<file path="config.mk">
export PLATFORM = asap7
export DESIGN_NAME = int4_mac_feeder
export DESIGN_NICKNAME = d
export VERILOG_FILES = /design/src/rtl/int4_mac_pkg.sv /design/src/rtl/int4_vec_assembler.sv /design/src/rtl/int4_mac_feeder.sv
export SDC_FILE = /design/constraint.sdc
export NUM_CORES = 1
export LEC_CHECK = 0
export BUFFER_PORTS_ARGS = -buffer_cell BUFx2_ASAP7_75t_R
export CAP_MARGIN = 20
export CORE_UTILIZATION = 60
export CORNER = TC
export DETAILED_ROUTE_END_ITERATION = 12
export PLACE_DENSITY = 0.87
export SLEW_MARGIN = 20
export SYNTH_ARGS = -nofsm -noshare
export SYNTH_HDL_FRONTEND = slang
export SYNTH_HIERARCHICAL = 1
export SYNTH_MINIMUM_KEEP_SIZE = 0
export SYNTH_SLANG_ARGS = --single-unit
</file>
<file path="constraint.sdc">
# times in ps, capacitances in fF
create_clock -name clk -period 512 [get_ports clk]
set_input_delay 0 -clock clk [delete_from_list [all_inputs] [get_ports clk]]
set_output_delay 0 -clock clk [all_outputs]
set_load 2 [all_outputs]
</file>
<file path="src/rtl/int4_mac_pkg.sv">
// rtl/int4_mac_pkg.sv - shared widths, latency and FSM state encoding for the int4 MAC feeder
package int4_mac_pkg;

  localparam int VEC_W   = 264;
  localparam int WORD_W  = 24;
  localparam int BEATS   = VEC_W / WORD_W;
  localparam int PSUM_W  = 24;
  localparam int MAC_LAT = 4;

  localparam int CNT_W = $clog2(BEATS);
  localparam int LAT_W = $clog2(MAC_LAT + 1);

  typedef enum logic [2:0] {
    LOAD_A,
    LOAD_B,
    ISSUE,
    WAIT,
    OUT
  } state_t;

endpackage

</file>
<file path="src/rtl/int4_vec_assembler.sv">
// rtl/int4_vec_assembler.sv - beat counter and insert register building the A and B vectors
module int4_vec_assembler
  import int4_mac_pkg::*;
(
  input  logic              clk,
  input  logic              rst_n,
  input  logic              wr,
  input  logic              sel_b,
  input  logic [WORD_W-1:0] data,
  output logic [VEC_W-1:0]  a_vec,
  output logic [VEC_W-1:0]  b_vec,
  output logic              first_beat,
  output logic              last_beat
);

  logic [CNT_W-1:0] cnt;

  assign first_beat = (cnt == '0);
  assign last_beat  = (cnt == CNT_W'(BEATS - 1));

  // One counter is shared by both vectors: A fills completely before B starts,
  // so the counter wraps to 0 between them. Beat k lands in bits [24k+23:24k].
  always_ff @(posedge clk or negedge rst_n) begin
    if (!rst_n) begin
      cnt   <= '0;
      a_vec <= '0;
      b_vec <= '0;
    end else if (wr) begin
      for (int k = 0; k < BEATS; k++) begin
        if (cnt == CNT_W'(k)) begin
          if (sel_b) b_vec[k*WORD_W +: WORD_W] <= data;
          else       a_vec[k*WORD_W +: WORD_W] <= data;
        end
      end
      cnt <= last_beat ? '0 : cnt + 1'b1;
    end
  end

endmodule

</file>
<file path="src/rtl/int4_mac_feeder.sv">
// rtl/int4_mac_feeder.sv - sequences beat streams into int4_mac issues and chains tile accumulations
module int4_mac_feeder
  import int4_mac_pkg::*;
(
  input  logic              clk,
  input  logic              rst_n,
  input  logic              in_valid,
  output logic              in_ready,
  input  logic [WORD_W-1:0] in_data,
  input  logic              in_first,
  input  logic              in_last,
  output logic              mac_en,
  output logic [VEC_W-1:0]  mac_a_vec,
  output logic [VEC_W-1:0]  mac_b_vec,
  output logic [PSUM_W-1:0] mac_psum_in,
  input  logic [PSUM_W-1:0] mac_psum_out,
  output logic              out_valid,
  input  logic              out_ready,
  output logic [PSUM_W-1:0] out_sum
);

  state_t            state;
  logic [LAT_W-1:0]  lat;
  logic [PSUM_W-1:0] acc;
  logic              first_l;
  logic              last_l;
  logic              wr;
  logic              beat_first;
  logic              beat_last;

  assign wr      = in_valid && in_ready;
  assign out_sum = acc;

  int4_vec_assembler u_asm (
    .clk        (clk),
    .rst_n      (rst_n),
    .wr         (wr),
    .sel_b      (state == LOAD_B),
    .data       (in_data),
    .a_vec      (mac_a_vec),
    .b_vec      (mac_b_vec),
    .first_beat (beat_first),
    .last_beat  (beat_last)
  );

  // Tile sequencer; handshake flags are registered alongside the state so
  // they switch on the same edge as the state they belong to.
  always_ff @(posedge clk or negedge rst_n) begin
    if (!rst_n) begin
      state       <= LOAD_A;
      lat         <= '0;
      acc         <= '0;
      first_l     <= 1'b0;
      last_l      <= 1'b0;
      mac_psum_in <= '0;
      in_ready    <= 1'b1;
      mac_en      <= 1'b0;
      out_valid   <= 1'b0;
    end else begin
      case (state)
        LOAD_A: begin
          if (wr) begin
            if (beat_first) begin
              first_l <= in_first;
              last_l  <= in_last;
            end
            if (beat_last) state <= LOAD_B;
          end
        end
        LOAD_B: begin
          if (wr && beat_last) begin
            // A new accumulation drops whatever the previous tiles left in acc.
            mac_psum_in <= first_l ? '0 : acc;
            in_ready    <= 1'b0;
            mac_en      <= 1'b1;
            state       <= ISSUE;
          end
        end
        ISSUE: begin
          lat   <= LAT_W'(MAC_LAT - 1);
          state <= WAIT;
        end
        WAIT: begin
          if (lat == '0) begin
            acc    <= mac_psum_out;
            mac_en <= 1'b0;
            if (last_l) begin
              out_valid <= 1'b1;
              state     <= OUT;
            end else begin
              in_ready <= 1'b1;
              state    <= LOAD_A;
            end
          end else begin
            lat <= lat - 1'b1;
          end
        end
        OUT: begin
          if (out_ready) begin
            out_valid <= 1'b0;
            in_ready  <= 1'b1;
            state     <= LOAD_A;
          end
        end
        default: begin
          state     <= LOAD_A;
          in_ready  <= 1'b1;
          mac_en    <= 1'b0;
          out_valid <= 1'b0;
        end
      endcase
    end
  end

endmodule

</file>
==> out/metrics.csv, run 1 <==
stage;metric;value;unit
yosys;top_reg_cell synth;DFFASRHQNx1;
grt;first-pass GRT wire length;15900;um
drt;DRC;0;
power;Worst IR Drop VDD;5.17;mV
clock_network;CTS tree;built;
place;cell total after placement;3912;
clock_network;Clock Sinks;591;
sta;setup tns final;0;ps
sta;Hold WS;5.53;ps
critical_path;Reg-to-Reg End;u_asm/a_vec[243];
drt;final WL;10900;um
clock_network;CTS Buffer Depth;3;
yosys;yosys warns;33;
yosys;Post-Syn Instances;2612;
flow_run;max-cap violations;0;
critical_path;CP Max Fanout;28;
layout;area of the multi-input gates;115;um^2
drt;via count;30200;
place;post-place setup slack;74.1;ps
layout;Layout Nets;4034;
clock_network;CTS root buffer;BUFx8;
sta;Setup-failing EPs final;0;
sta;Slew Viols, Final;0;
sta;final hold violation count;0;
grt;largest net degree at the start of global routing;110;
yosys;Synth top area share;58.2;%
sta;minimum clock period after layout;467;ps
layout;Final Core Density;75.7;%
drt;antenna-violating nets left;0;
critical_path;CP Launch Point;state[0];
hold_path;Tightest Hold Check Type;in -> async;
layout;area grow syn2layout;24.9;%
sta;Worst Tran Pin Value;213;ps
drt;drt pass-1 iters;5;
clock_network;clock-pin slew on the worst setup and hold paths;20;ps
yosys;syn_area_per_cell;0.147;um^2
sta;relative slew slack;33.6;%
grt;grt ovf;0;
critical_path;FF-to-FF setup slack;45;ps
sta;FMAX;2140;MHz
power;PwrDens;13000;nW/um^2
yosys;Synth Register Bits;591;
critical_path;CP Capture Type;flip-flop;
sta;Final period util;91.3;%
grt;All-Layer GR Usage;17.1;%
grt;vias in the first global route;26900;
clock_network;CTS Hold Buffers Added;268;
sta;fin worst setup slack;44.6;ps
layout;non-filler cells, final;4237;
critical_path;FF-to-FF Start;state[0];
critical_path;critical path's slowest cell;NAND2x1;
critical_path;worst path cell trace;INVx4 -> AND3x1 -> INVx1 -> AND4x2 -> NAND2x1 -> AO21x1;
sta;RSZ-0062 raised after global routing;false;
layout;flip-flop and latch area;224;um^2
yosys;dominant cells by area after synthesis;DFFASRHQNx1, INVx1, OA21x2;
floorplan;Initial Util;60.6;%
power;static leakage;346;nW
floorplan;Die W;27.3;um
drt;starting DRC count in detailed routing;1026;
critical_path;worst reg2reg path depth;6;
status;status;finished clean;
floorplan;Die ar.;746;um^2
floorplan;I/O Pins;633;
sta;Layout Skew;11.8;ps
place;port bufs;632;
place;Post-DP HPWL;6950;um
layout;share of layout cells above drive strength 1;34.0;%
drt;Vias/cell;7.12;
critical_path;Critical Path Sink;u_asm/a_vec[243];
yosys;synth unique cells;38;
yosys;post-synthesis sequential area ratio;58.2;%
place;RD Place Congestion;0.596;
layout;fillcell total;2635;
yosys;Post-synth ARST share;100;%
critical_path;Setup crit start kind;flip-flop;
clock_network;CTS Buf Count;31;
drt;wire per inst;2.58;um
critical_path;Crit Path Class;reg -> reg;
clock_network;later-pin clock latency in the skew report;106;ps
layout;Inserted Diodes;0;
critical_path;CP peak stage delay;116;ps
critical_path;Data arrival, critical path;547;ps
clock_network;Setup Fix Bufs, Post-CTS;0;
clock_network;# H-tree levels;1;
floorplan;chip height;27.3;um
critical_path;worst path required time;592;ps
floorplan;Rows;93;
yosys;Synth area leader;DFFASRHQNx1;
floorplan;core area;635;um^2
yosys;synthesized area;385;um^2
==> layer usage <==
| metal | wire length [um] | global-route usage, % |
|---|---|---|
| M4 | 2030 | 6.86 |
| M7 | 0 | 0 |
| M2 | 2820 | 35.9 |
| M5 | 627 | 5.29 |
| M3 | 5460 | 36.3 |
| M6 | 6 | 0 |
==> worst max-delay path: cells and delay by family, from the launching register on <==
family / cells / cell delay, ps
AO/OA/AOI/OAI: 1 / 42
AND/OR/NAND/NOR: 3 / 243
buffers and inverters: 2 / 49
flip-flops: 1 / 92
==> worst min path at each step <==
stage,startpoint,end,slack (ps)
6_report,rst_n,out_sum[15],6
5_1_grt,in_last,last_l,0.4
4_1_cts,in_data[20],u_asm/a_vec[164],0.2
3_5_place_dp,rst_n,u_asm/a_vec[237],21
3_3_place_gp,mac_psum_out[10],out_sum[10],24
2_1_floorplan,rst_n,in_ready,-27
==> through the flow <==
| stage | power, mW | instance area, um^2 |
|---|---|---|
| global route | 6.40 | 480 |
| floorplan | 4.31 | 410 |
| CTS | 6.19 | 480 |
| detailed placement | 5.17 | 448 |
| finish | 6.26 | 480 |
| global placement | 5.13 | 448 |
==> final cells by class <==
cell class                 count  share of cell area, %
sequential                   591                   46.6
clock buffer                  40                   2.27
tap                          233                   1.41
multi-input combinational   1240                   24.0
tie                          591                   5.38
inverter                     593                   5.42
clock inverter                17                  0.382
timing repair buffer         932                   14.5
==> cells by family (layout without fill, tap and decap cells) <==
| kind of cell | count (synthesis) | in the layout | synth area share (%) |
|---|---|---|---|
| buf+inv | 779 | 1582 | 11.7 |
| simple gates | 639 | 639 | 14.9 |
| compound gates | 599 | 599 | 15.0 |
| flops | 591 | 591 | 58.2 |
| other cells | 2 | 591 | 0.0227 |
| xor+xnor | 2 | 2 | 0.0834 |
==> placed cells by master, fill, tap and decap left out, drive strengths merged, types with 3 or more instances in the layout <==
master	n
OR4	3
OR5	10
AND4	31
AND2	8
AND3	105
OA21	223
DFFASRHQN	591
NOR2	243
AO21	369
TIEHI	591
NAND2	232
INV	609
OR3	3
BUF	972
==> cells in the mapped netlist, types with 2 or more instances <==
library cell,instances
BUFx3,49
AND3x1,100
NOR2x1,242
AO21x1,252
OR3x1,3
BUFx12f,12
NAND2x1,230
AND2x2,7
AND4x1,26
BUFx6f,31
OR2x2,2
BUFx4f,8
AND3x2,2
AND3x4,3
OA21x2,223
DFFASRHQNx1,591
AND4x2,5
INVx1,590
TIEHIx1,2
BUFx2,86
OR5x1,10
OR4x1,2
OA211x2,2
AND5x1,2
AOI21x1,2
AO21x2,117
NAND2x2,2
==> where the power goes <==
part / leakage, nW / switching [mW] / internal (mW)
clock network: 19.0 / 0.494 / 0.467
logic: 218 / 1.39 / 1.32
registers: 109 / 0.427 / 2.16
==> registers in the layout, indices dropped and copies added, names as in the netlist <==
signal / count
mac_en: 1
u_asm/cnt: 4
mac_psum_in: 24
last_l: 1
in_ready: 1
state: 3
lat: 3
u_asm/a_vec: 264
u_asm/b_vec: 264
first_l: 1
out_sum: 24
out_valid: 1
Power figures use the tool's default switching activity.
==> run 2: changes to the inputs <==
- REMOVE_ABC_BUFFERS: unset -> 1
- clock period: 512 -> 540 ps (I/O delays scaled with it)
==> run 2 against run 1 <==
Net effect: count of clock-buffer cells in the layout rose by 3; design area fell by 0.27%; sequential power fell by 5%; critical endpoint is now mac_psum_in[14]; largest cell class unchanged.
==> out/metrics.csv, run 2 (synthesis gave the netlist of run 1 again) <==
stage;metric;value;unit;change
critical_path;Crit path depth;7;;was 6
sta;Slew Viols, Final;0;;unchanged
drt;Vias/cell;7.09;;was 7.12
sta;RSZ-0062 raised after global routing;false;;unchanged
clock_network;# H-tree levels;1;;unchanged
layout;Layout Nets;4020;;was 4,034
drt;via count;29900;;was 30,200
critical_path;critical path's slowest cell;DFFASRHQNx1;;was NAND2x1
sta;Final period util;86.4;%;was 91.3%
clock_network;CTS root buffer;BUFx8;;unchanged
place;port bufs;632;;unchanged
critical_path;Crit Path Class;reg -> reg;;unchanged
sta;final hold violation count;0;;unchanged
power;Overall Power;5.91;mW;was 6.26 mW
floorplan;Die ar.;746;um^2;unchanged
layout;fillcell total;2700;;was 2,635
place;post-place setup slack;104;ps;was 74.1 ps
drt;starting DRC count in detailed routing;1099;;was 1,026
floorplan;chip height;27.3;um;unchanged
drt;antenna-violating nets left;0;;unchanged
critical_path;worst path cell trace;INVx1 -> AND2x2 -> AND3x1 -> AND3x1 -> BUFx3 -> NAND2x2 -> AO21x2;;was INVx4 -> AND3x1 -> INVx1 -> AND4x2 -> NAND2x1 -> AO21x1
layout;most common cell after layout, fill and taps aside;BUFx2;;unchanged
critical_path;Data arrival, critical path;560;ps;was 547 ps
sta;relative slew slack;23.2;%;was 33.6%
place;RD Place Congestion;0.594;;was 0.596
critical_path;CP peak stage delay;99;ps;was 116 ps
critical_path;Reg-to-Reg End;mac_psum_in[14];;was u_asm/a_vec[243]
layout;design area;479;um^2;was 480 um^2
sta;Setup-failing EPs final;0;;unchanged
status;status;finished clean;;unchanged
drt;drt pass-1 iters;7;;was 5
clock_network;CTS Buffer Depth;3;;unchanged
layout;share of layout cells above drive strength 1;33.7;%;was 34.0%
critical_path;CP Launch Point;u_asm/cnt[3];;was state[0]
layout;flip-flop and latch area;224;um^2;unchanged
critical_path;buffers plus inverters on the worst setup path;2;;unchanged
floorplan;core area;635;um^2;unchanged
critical_path;FF-to-FF Start;u_asm/cnt[3];;was state[0]
layout;Inserted Diodes;0;;unchanged
flow_run;max-cap violations;0;;unchanged
grt;grt ovf;0;;unchanged
floorplan;I/O Pins;633;;unchanged
layout;area of the multi-input gates;115;um^2;unchanged
place;Post-DP HPWL;6810;um;was 6950 um
sta;minimum clock period after layout;466;ps;was 467 ps
grt;largest net degree at the start of global routing;113;;was 110
grt;vias in the first global route;25800;;was 26,900
critical_path;CP Capture Type;flip-flop;;unchanged
critical_path;CP most frequent cell;AND3x1;;
sta;setup tns final;0;ps;unchanged
grt;All-Layer GR Usage;17.4;%;was 17.1%
clock_network;CTS Buf Count;31;;unchanged
drt;final WL;11100;um;was 10,900 um
floorplan;Die W;27.3;um;unchanged
clock_network;CTS tree;built;;unchanged
sta;Worst Tran Pin Value;246;ps;was 213 ps
critical_path;FF-to-FF setup slack;74;ps;was 45 ps
sta;fin worst setup slack;73.5;ps;was 44.6 ps
power;PwrDens;12300;nW/um^2;was 13,000 nW/um^2
layout;most frequent cells in the layout;BUFx2, DFFASRHQNx1, TIEHIx1;;unchanged
grt;first-pass GRT wire length;16000;um;was 15,900 um
layout;area grow syn2layout;24.6;%;was 24.9%
drt;DRC;0;;unchanged
power;Worst IR Drop VDD;4.73;mV;was 5.17 mV
critical_path;worst path required time;633;ps;was 592 ps
critical_path;Critical Path Sink;mac_psum_in[14];;was u_asm/a_vec[243]
sta;Layout Skew;11.5;ps;was 11.8 ps
drt;wire per inst;2.64;um;was 2.58 um
place;dpl cell area;447;um^2;was 448 um^2
critical_path;Setup crit start kind;flip-flop;;unchanged
clock_network;Clock Sinks;591;;unchanged
sta;Hold WS;1.00;ps;was 5.53 ps
sta;FMAX;2140;MHz;about the same
critical_path;CP Max Fanout;28;;unchanged
critical_path;CP top delay family;simple AND/OR/NAND/NOR gates;;unchanged
layout;top flop regs;u_asm/a_vec x264, u_asm/b_vec x264;;unchanged
floorplan;Rows;93;;unchanged
floorplan;Initial Util;60.6;%;unchanged
clock_network;later-pin clock latency in the skew report;107;ps;was 106 ps
critical_path;worst reg2reg path depth;7;;was 6
power;static leakage;343;nW;was 346 nW
hold_path;Tightest Hold Check Type;in -> reg;;was in -> async
clock_network;clock-pin slew on the worst setup and hold paths;18;ps;was 20 ps
## run 2: cell types whose count changed in the layout (fill, tap and decap cells not counted), moves of 2 or more
cell and delta:
BUFx2 -12, BUFx3 +5, BUFx6f -5, BUFx8 +3, BUFx10 -2, INVx4 -2
INVx6 -2
## run 2: final cells by class
| cell class | count | area share (%) |
|---|---|---|
| tap | 233 | 1.42 |
| sequential | 591 | 46.8 |
| clock inverter | 13 | 0.335 |
| clock buffer | 43 | 2.38 |
| timing repair buffer | 918 | 14.2 |
| inverter | 593 | 5.43 |
| multi-input combinational | 1240 | 24.1 |
| tie | 591 | 5.40 |
## run 2: worst register-to-register path, delay by kind of cell (launching register included)
family	cells	stage delay, ps
and+or+nand+nor	4	211
DFF	1	99
buffers and inverters	2	99
AOI/OAI and AO/OA	1	47
## run 2: stage by stage
stage / cells / util, %
after floorplan: 3015 / -
after global placement: 3910 / 70.5
after global routing: 4222 / 75.5
after CTS: 4221 / 75.5
after detailed placement: 3910 / 70.5
final: 4222 / 75.5
## run 2: routing by layer
layer  track usage [%]  wire (um)  vias up
M5                3.18        417       10
M1                   -          -    10000
M3                36.4       5490     3651
M2                38.9       2910    15800
M4                7.58       2310      505
M6                   0         11        0
M7                   0          0        -
## run 2: what timing repair did
action                    CTS  global route
hold buffers              255             1
setup buffers               0             0
hold endpoints to repair  746             1
## run 2: where the power goes
part / internal [mW] / total (mW) / switching (mW)
Combinational: 1.23 / 2.54 / 1.30
Clock: 0.455 / 0.917 / 0.462
Sequential: 2.05 / 2.46 / 0.407
## run 2: how the worst min path moves through the flow
stage / from / end / cells past startpoint
finish: in_data[18] / u_asm/a_vec[138] / 6
floorplan: rst_n / in_ready / 0
detailed placement: rst_n / u_asm/b_vec[205] / 1
global route: in_data[18] / u_asm/a_vec[138] / 6
CTS: in_data[13] / u_asm/b_vec[61] / 4
global placement: rst_n / out_sum[5] / 1
==> run 3: changes to the inputs <==
- PLACE_DENSITY: 0.87 -> 0.89
- SLEW_MARGIN: 20 -> 25
==> run 3 against run 2 <==
Net effect: register-to-register slack lost 3 ps; clock power is essentially flat; sequential power is essentially flat; largest cell class unchanged.
==> out/metrics.csv, run 3 (synthesis gave the netlist of run 1 again) <==
stage;metric;value;unit;change
sta;Layout Skew;10.8;ps;was 11.5 ps
grt;largest net degree at the start of global routing;116;;was 113
clock_network;Setup Fix Bufs, Post-CTS;0;;unchanged
place;dpl cell area;447;um^2;about the same
layout;area grow syn2layout;25.1;%;was 24.6%
drt;antenna-violating nets left;0;;unchanged
clock_network;CTS tree;built;;unchanged
critical_path;buffers plus inverters on the worst setup path;2;;unchanged
critical_path;CP top delay family;simple AND/OR/NAND/NOR gates;;unchanged
critical_path;Data arrival, critical path;559;ps;was 560 ps
floorplan;Die ar.;746;um^2;unchanged
layout;top flop regs;u_asm/a_vec x264, u_asm/b_vec x264;;unchanged
sta;setup tns final;0;ps;unchanged
floorplan;chip height;27.3;um;unchanged
sta;final hold violation count;0;;unchanged
drt;DRC;0;;unchanged
sta;Setup-failing EPs final;0;;unchanged
grt;first-pass GRT wire length;16400;um;was 16,000 um
drt;wire per inst;2.73;um;was 2.64 um
drt;final WL;11600;um;was 11,100 um
critical_path;CP Max Fanout;28;;unchanged
clock_network;CTS Buffer Depth;3;;unchanged
critical_path;CP most frequent cell;AND3x1;;unchanged
place;RD Place Congestion;0.592;;was 0.594
floorplan;core area;635;um^2;unchanged
drt;starting DRC count in detailed routing;993;;was 1,099
sta;minimum clock period after layout;469;ps;was 466 ps
layout;most common cell after layout, fill and taps aside;BUFx2;;unchanged
critical_path;worst path cell trace;INVx1 -> AND2x2 -> AND3x1 -> AND3x1 -> BUFx3 -> NAND2x2 -> AO21x2;;unchanged
clock_network;later-pin clock latency in the skew report;103;ps;was 107 ps
flow_run;max-cap violations;0;;unchanged
critical_path;CP peak stage delay;99;ps;about the same
drt;via count;30300;;was 29,900
floorplan;Die W;27.3;um;unchanged
sta;relative slew slack;28.0;%;was 23.2%
critical_path;Crit Path Class;reg -> reg;;unchanged
clock_network;CTS root buffer;BUFx8;;unchanged
power;PwrDens;12300;nW/um^2;about the same
layout;Layout Nets;4038;;was 4,020
clock_network;CTS Hold Buffers Added;271;;was 255
place;post-place setup slack;106;ps;was 104 ps
critical_path;worst path required time;630;ps;was 633 ps
layout;most frequent cells in the layout;BUFx2, DFFASRHQNx1, TIEHIx1;;unchanged
sta;fin worst setup slack;70.9;ps;was 73.5 ps
hold_path;Tightest Hold Check Type;in -> reg;;unchanged
critical_path;CP Capture Type;flip-flop;;unchanged
status;status;finished clean;;unchanged
grt;grt ovf;0;;unchanged
clock_network;CTS Buf Count;31;;unchanged
layout;design area;481;um^2;was 479 um^2
floorplan;Initial Util;60.6;%;unchanged
sta;Hold WS;3.53;ps;was 1.00 ps
power;Worst IR Drop VDD;4.69;mV;was 4.73 mV
sta;Worst Tran Pin Value;231;ps;was 246 ps
sta;Slew Viols, Final;0;;unchanged
layout;Inserted Diodes;0;;unchanged
clock_network;# H-tree levels;1;;unchanged
place;Post-DP HPWL;6970;um;was 6810 um
sta;RSZ-0062 raised after global routing;false;;unchanged
power;static leakage;348;nW;was 343 nW
layout;fillcell total;2590;;was 2,700
drt;drt pass-1 iters;4;;was 7
place;port bufs;632;;unchanged
clock_network;clock-pin slew on the worst setup and hold paths;19;ps;was 18 ps
critical_path;Setup crit start kind;flip-flop;;unchanged
clock_network;Clock Sinks;591;;unchanged
critical_path;critical path's slowest cell;DFFASRHQNx1;;unchanged
grt;vias in the first global route;26300;;was 25,800
floorplan;I/O Pins;633;;unchanged
sta;Final period util;86.9;%;was 86.4%
grt;All-Layer GR Usage;18.0;%;was 17.4%
layout;share of layout cells above drive strength 1;34.0;%;was 33.7%
power;Overall Power;5.94;mW;was 5.91 mW
drt;Vias/cell;7.14;;was 7.09
sta;FMAX;2130;MHz;was 2140 MHz
floorplan;Rows;93;;unchanged
-- run 3: cell types whose count changed in the layout (fill, tap and decap cells not counted) --
cell,before,now
BUFx6f,6,7
BUFx8,10,11
INVx5,3,0
INVx3,6,5
BUFx12,0,1
INVx4,4,3
CKINVDCx6p67,1,0
BUFx12f,0,1
BUFx24,0,2
BUFx10,5,7
CKINVDCx5p33,1,0
BUFx3,23,18
INVx6,0,1
BUFx2,889,910
-- run 3: final cells by class --
cell class	count	area (um^2)	area share (%)
Tie cell	591	25.9	5.37
Timing Repair Buffer	936	70.6	14.7
Tap cell	233	6.79	1.41
Multi-Input combinational cell	1240	115	24.0
Sequential cell	591	224	46.5
Inverter	593	26.0	5.41
Clock buffer	49	12.1	2.51
Clock inverter	7	0.583	0.121
-- run 3: worst paths after layout --
check	startpoint	to	slack (ps)	depth (start not counted)
hold / removal	out_ready	state[2]	4	8
setup / recovery	u_asm/cnt[3]	mac_psum_in[14]	71	7
min in group asynchronous	rst_n	u_asm/b_vec[125]	15	6
setup reg to reg	u_asm/cnt[3]	mac_psum_in[14]	71	7
hold reg to reg	lat[2]	lat[2]	68	1
max in group asynchronous	rst_n	out_sum[3]	397	7
-- run 3: layer usage --
metal / wire (um) / vias to the layer above / share of wire [%] / track usage [%]
M7: 0 / - / 0 / 0
M1: - / 10000 / - / -
M3: 5660 / 3834 / 49 / 37.1
M2: 2840 / 15800 / 25 / 38.6
M5: 583 / 6 / 5.0 / 4.84
M4: 2510 / 561 / 22 / 8.60
M6: 1 / 0 / 0.0086 / 0
-- run 3: report_power, final --
group / switching, mW / leakage, nW / total [mW] / internal, mW
logic: 1.32 / 220 / 2.56 / 1.24
registers: 0.410 / 109 / 2.46 / 2.05
clock network: 0.449 / 19.2 / 0.919 / 0.469
total: 2.18 / 348 / 5.94 / 3.76
-- run 3: worst min-delay path: stages --
cell and delay, ps:
BUFx2 13, BUFx2 17, BUFx2 17, BUFx2 16
OR3x1 13, BUFx2 19, NAND2x1 8, BUFx2 17
-- run 3: metrics by stage --
stage,util [%],cells
floorplan,-,3015
global placement,70.5,3907
detailed placement,70.5,3907
CTS,75.6,4234
global route,75.8,4240
finish,75.8,4240
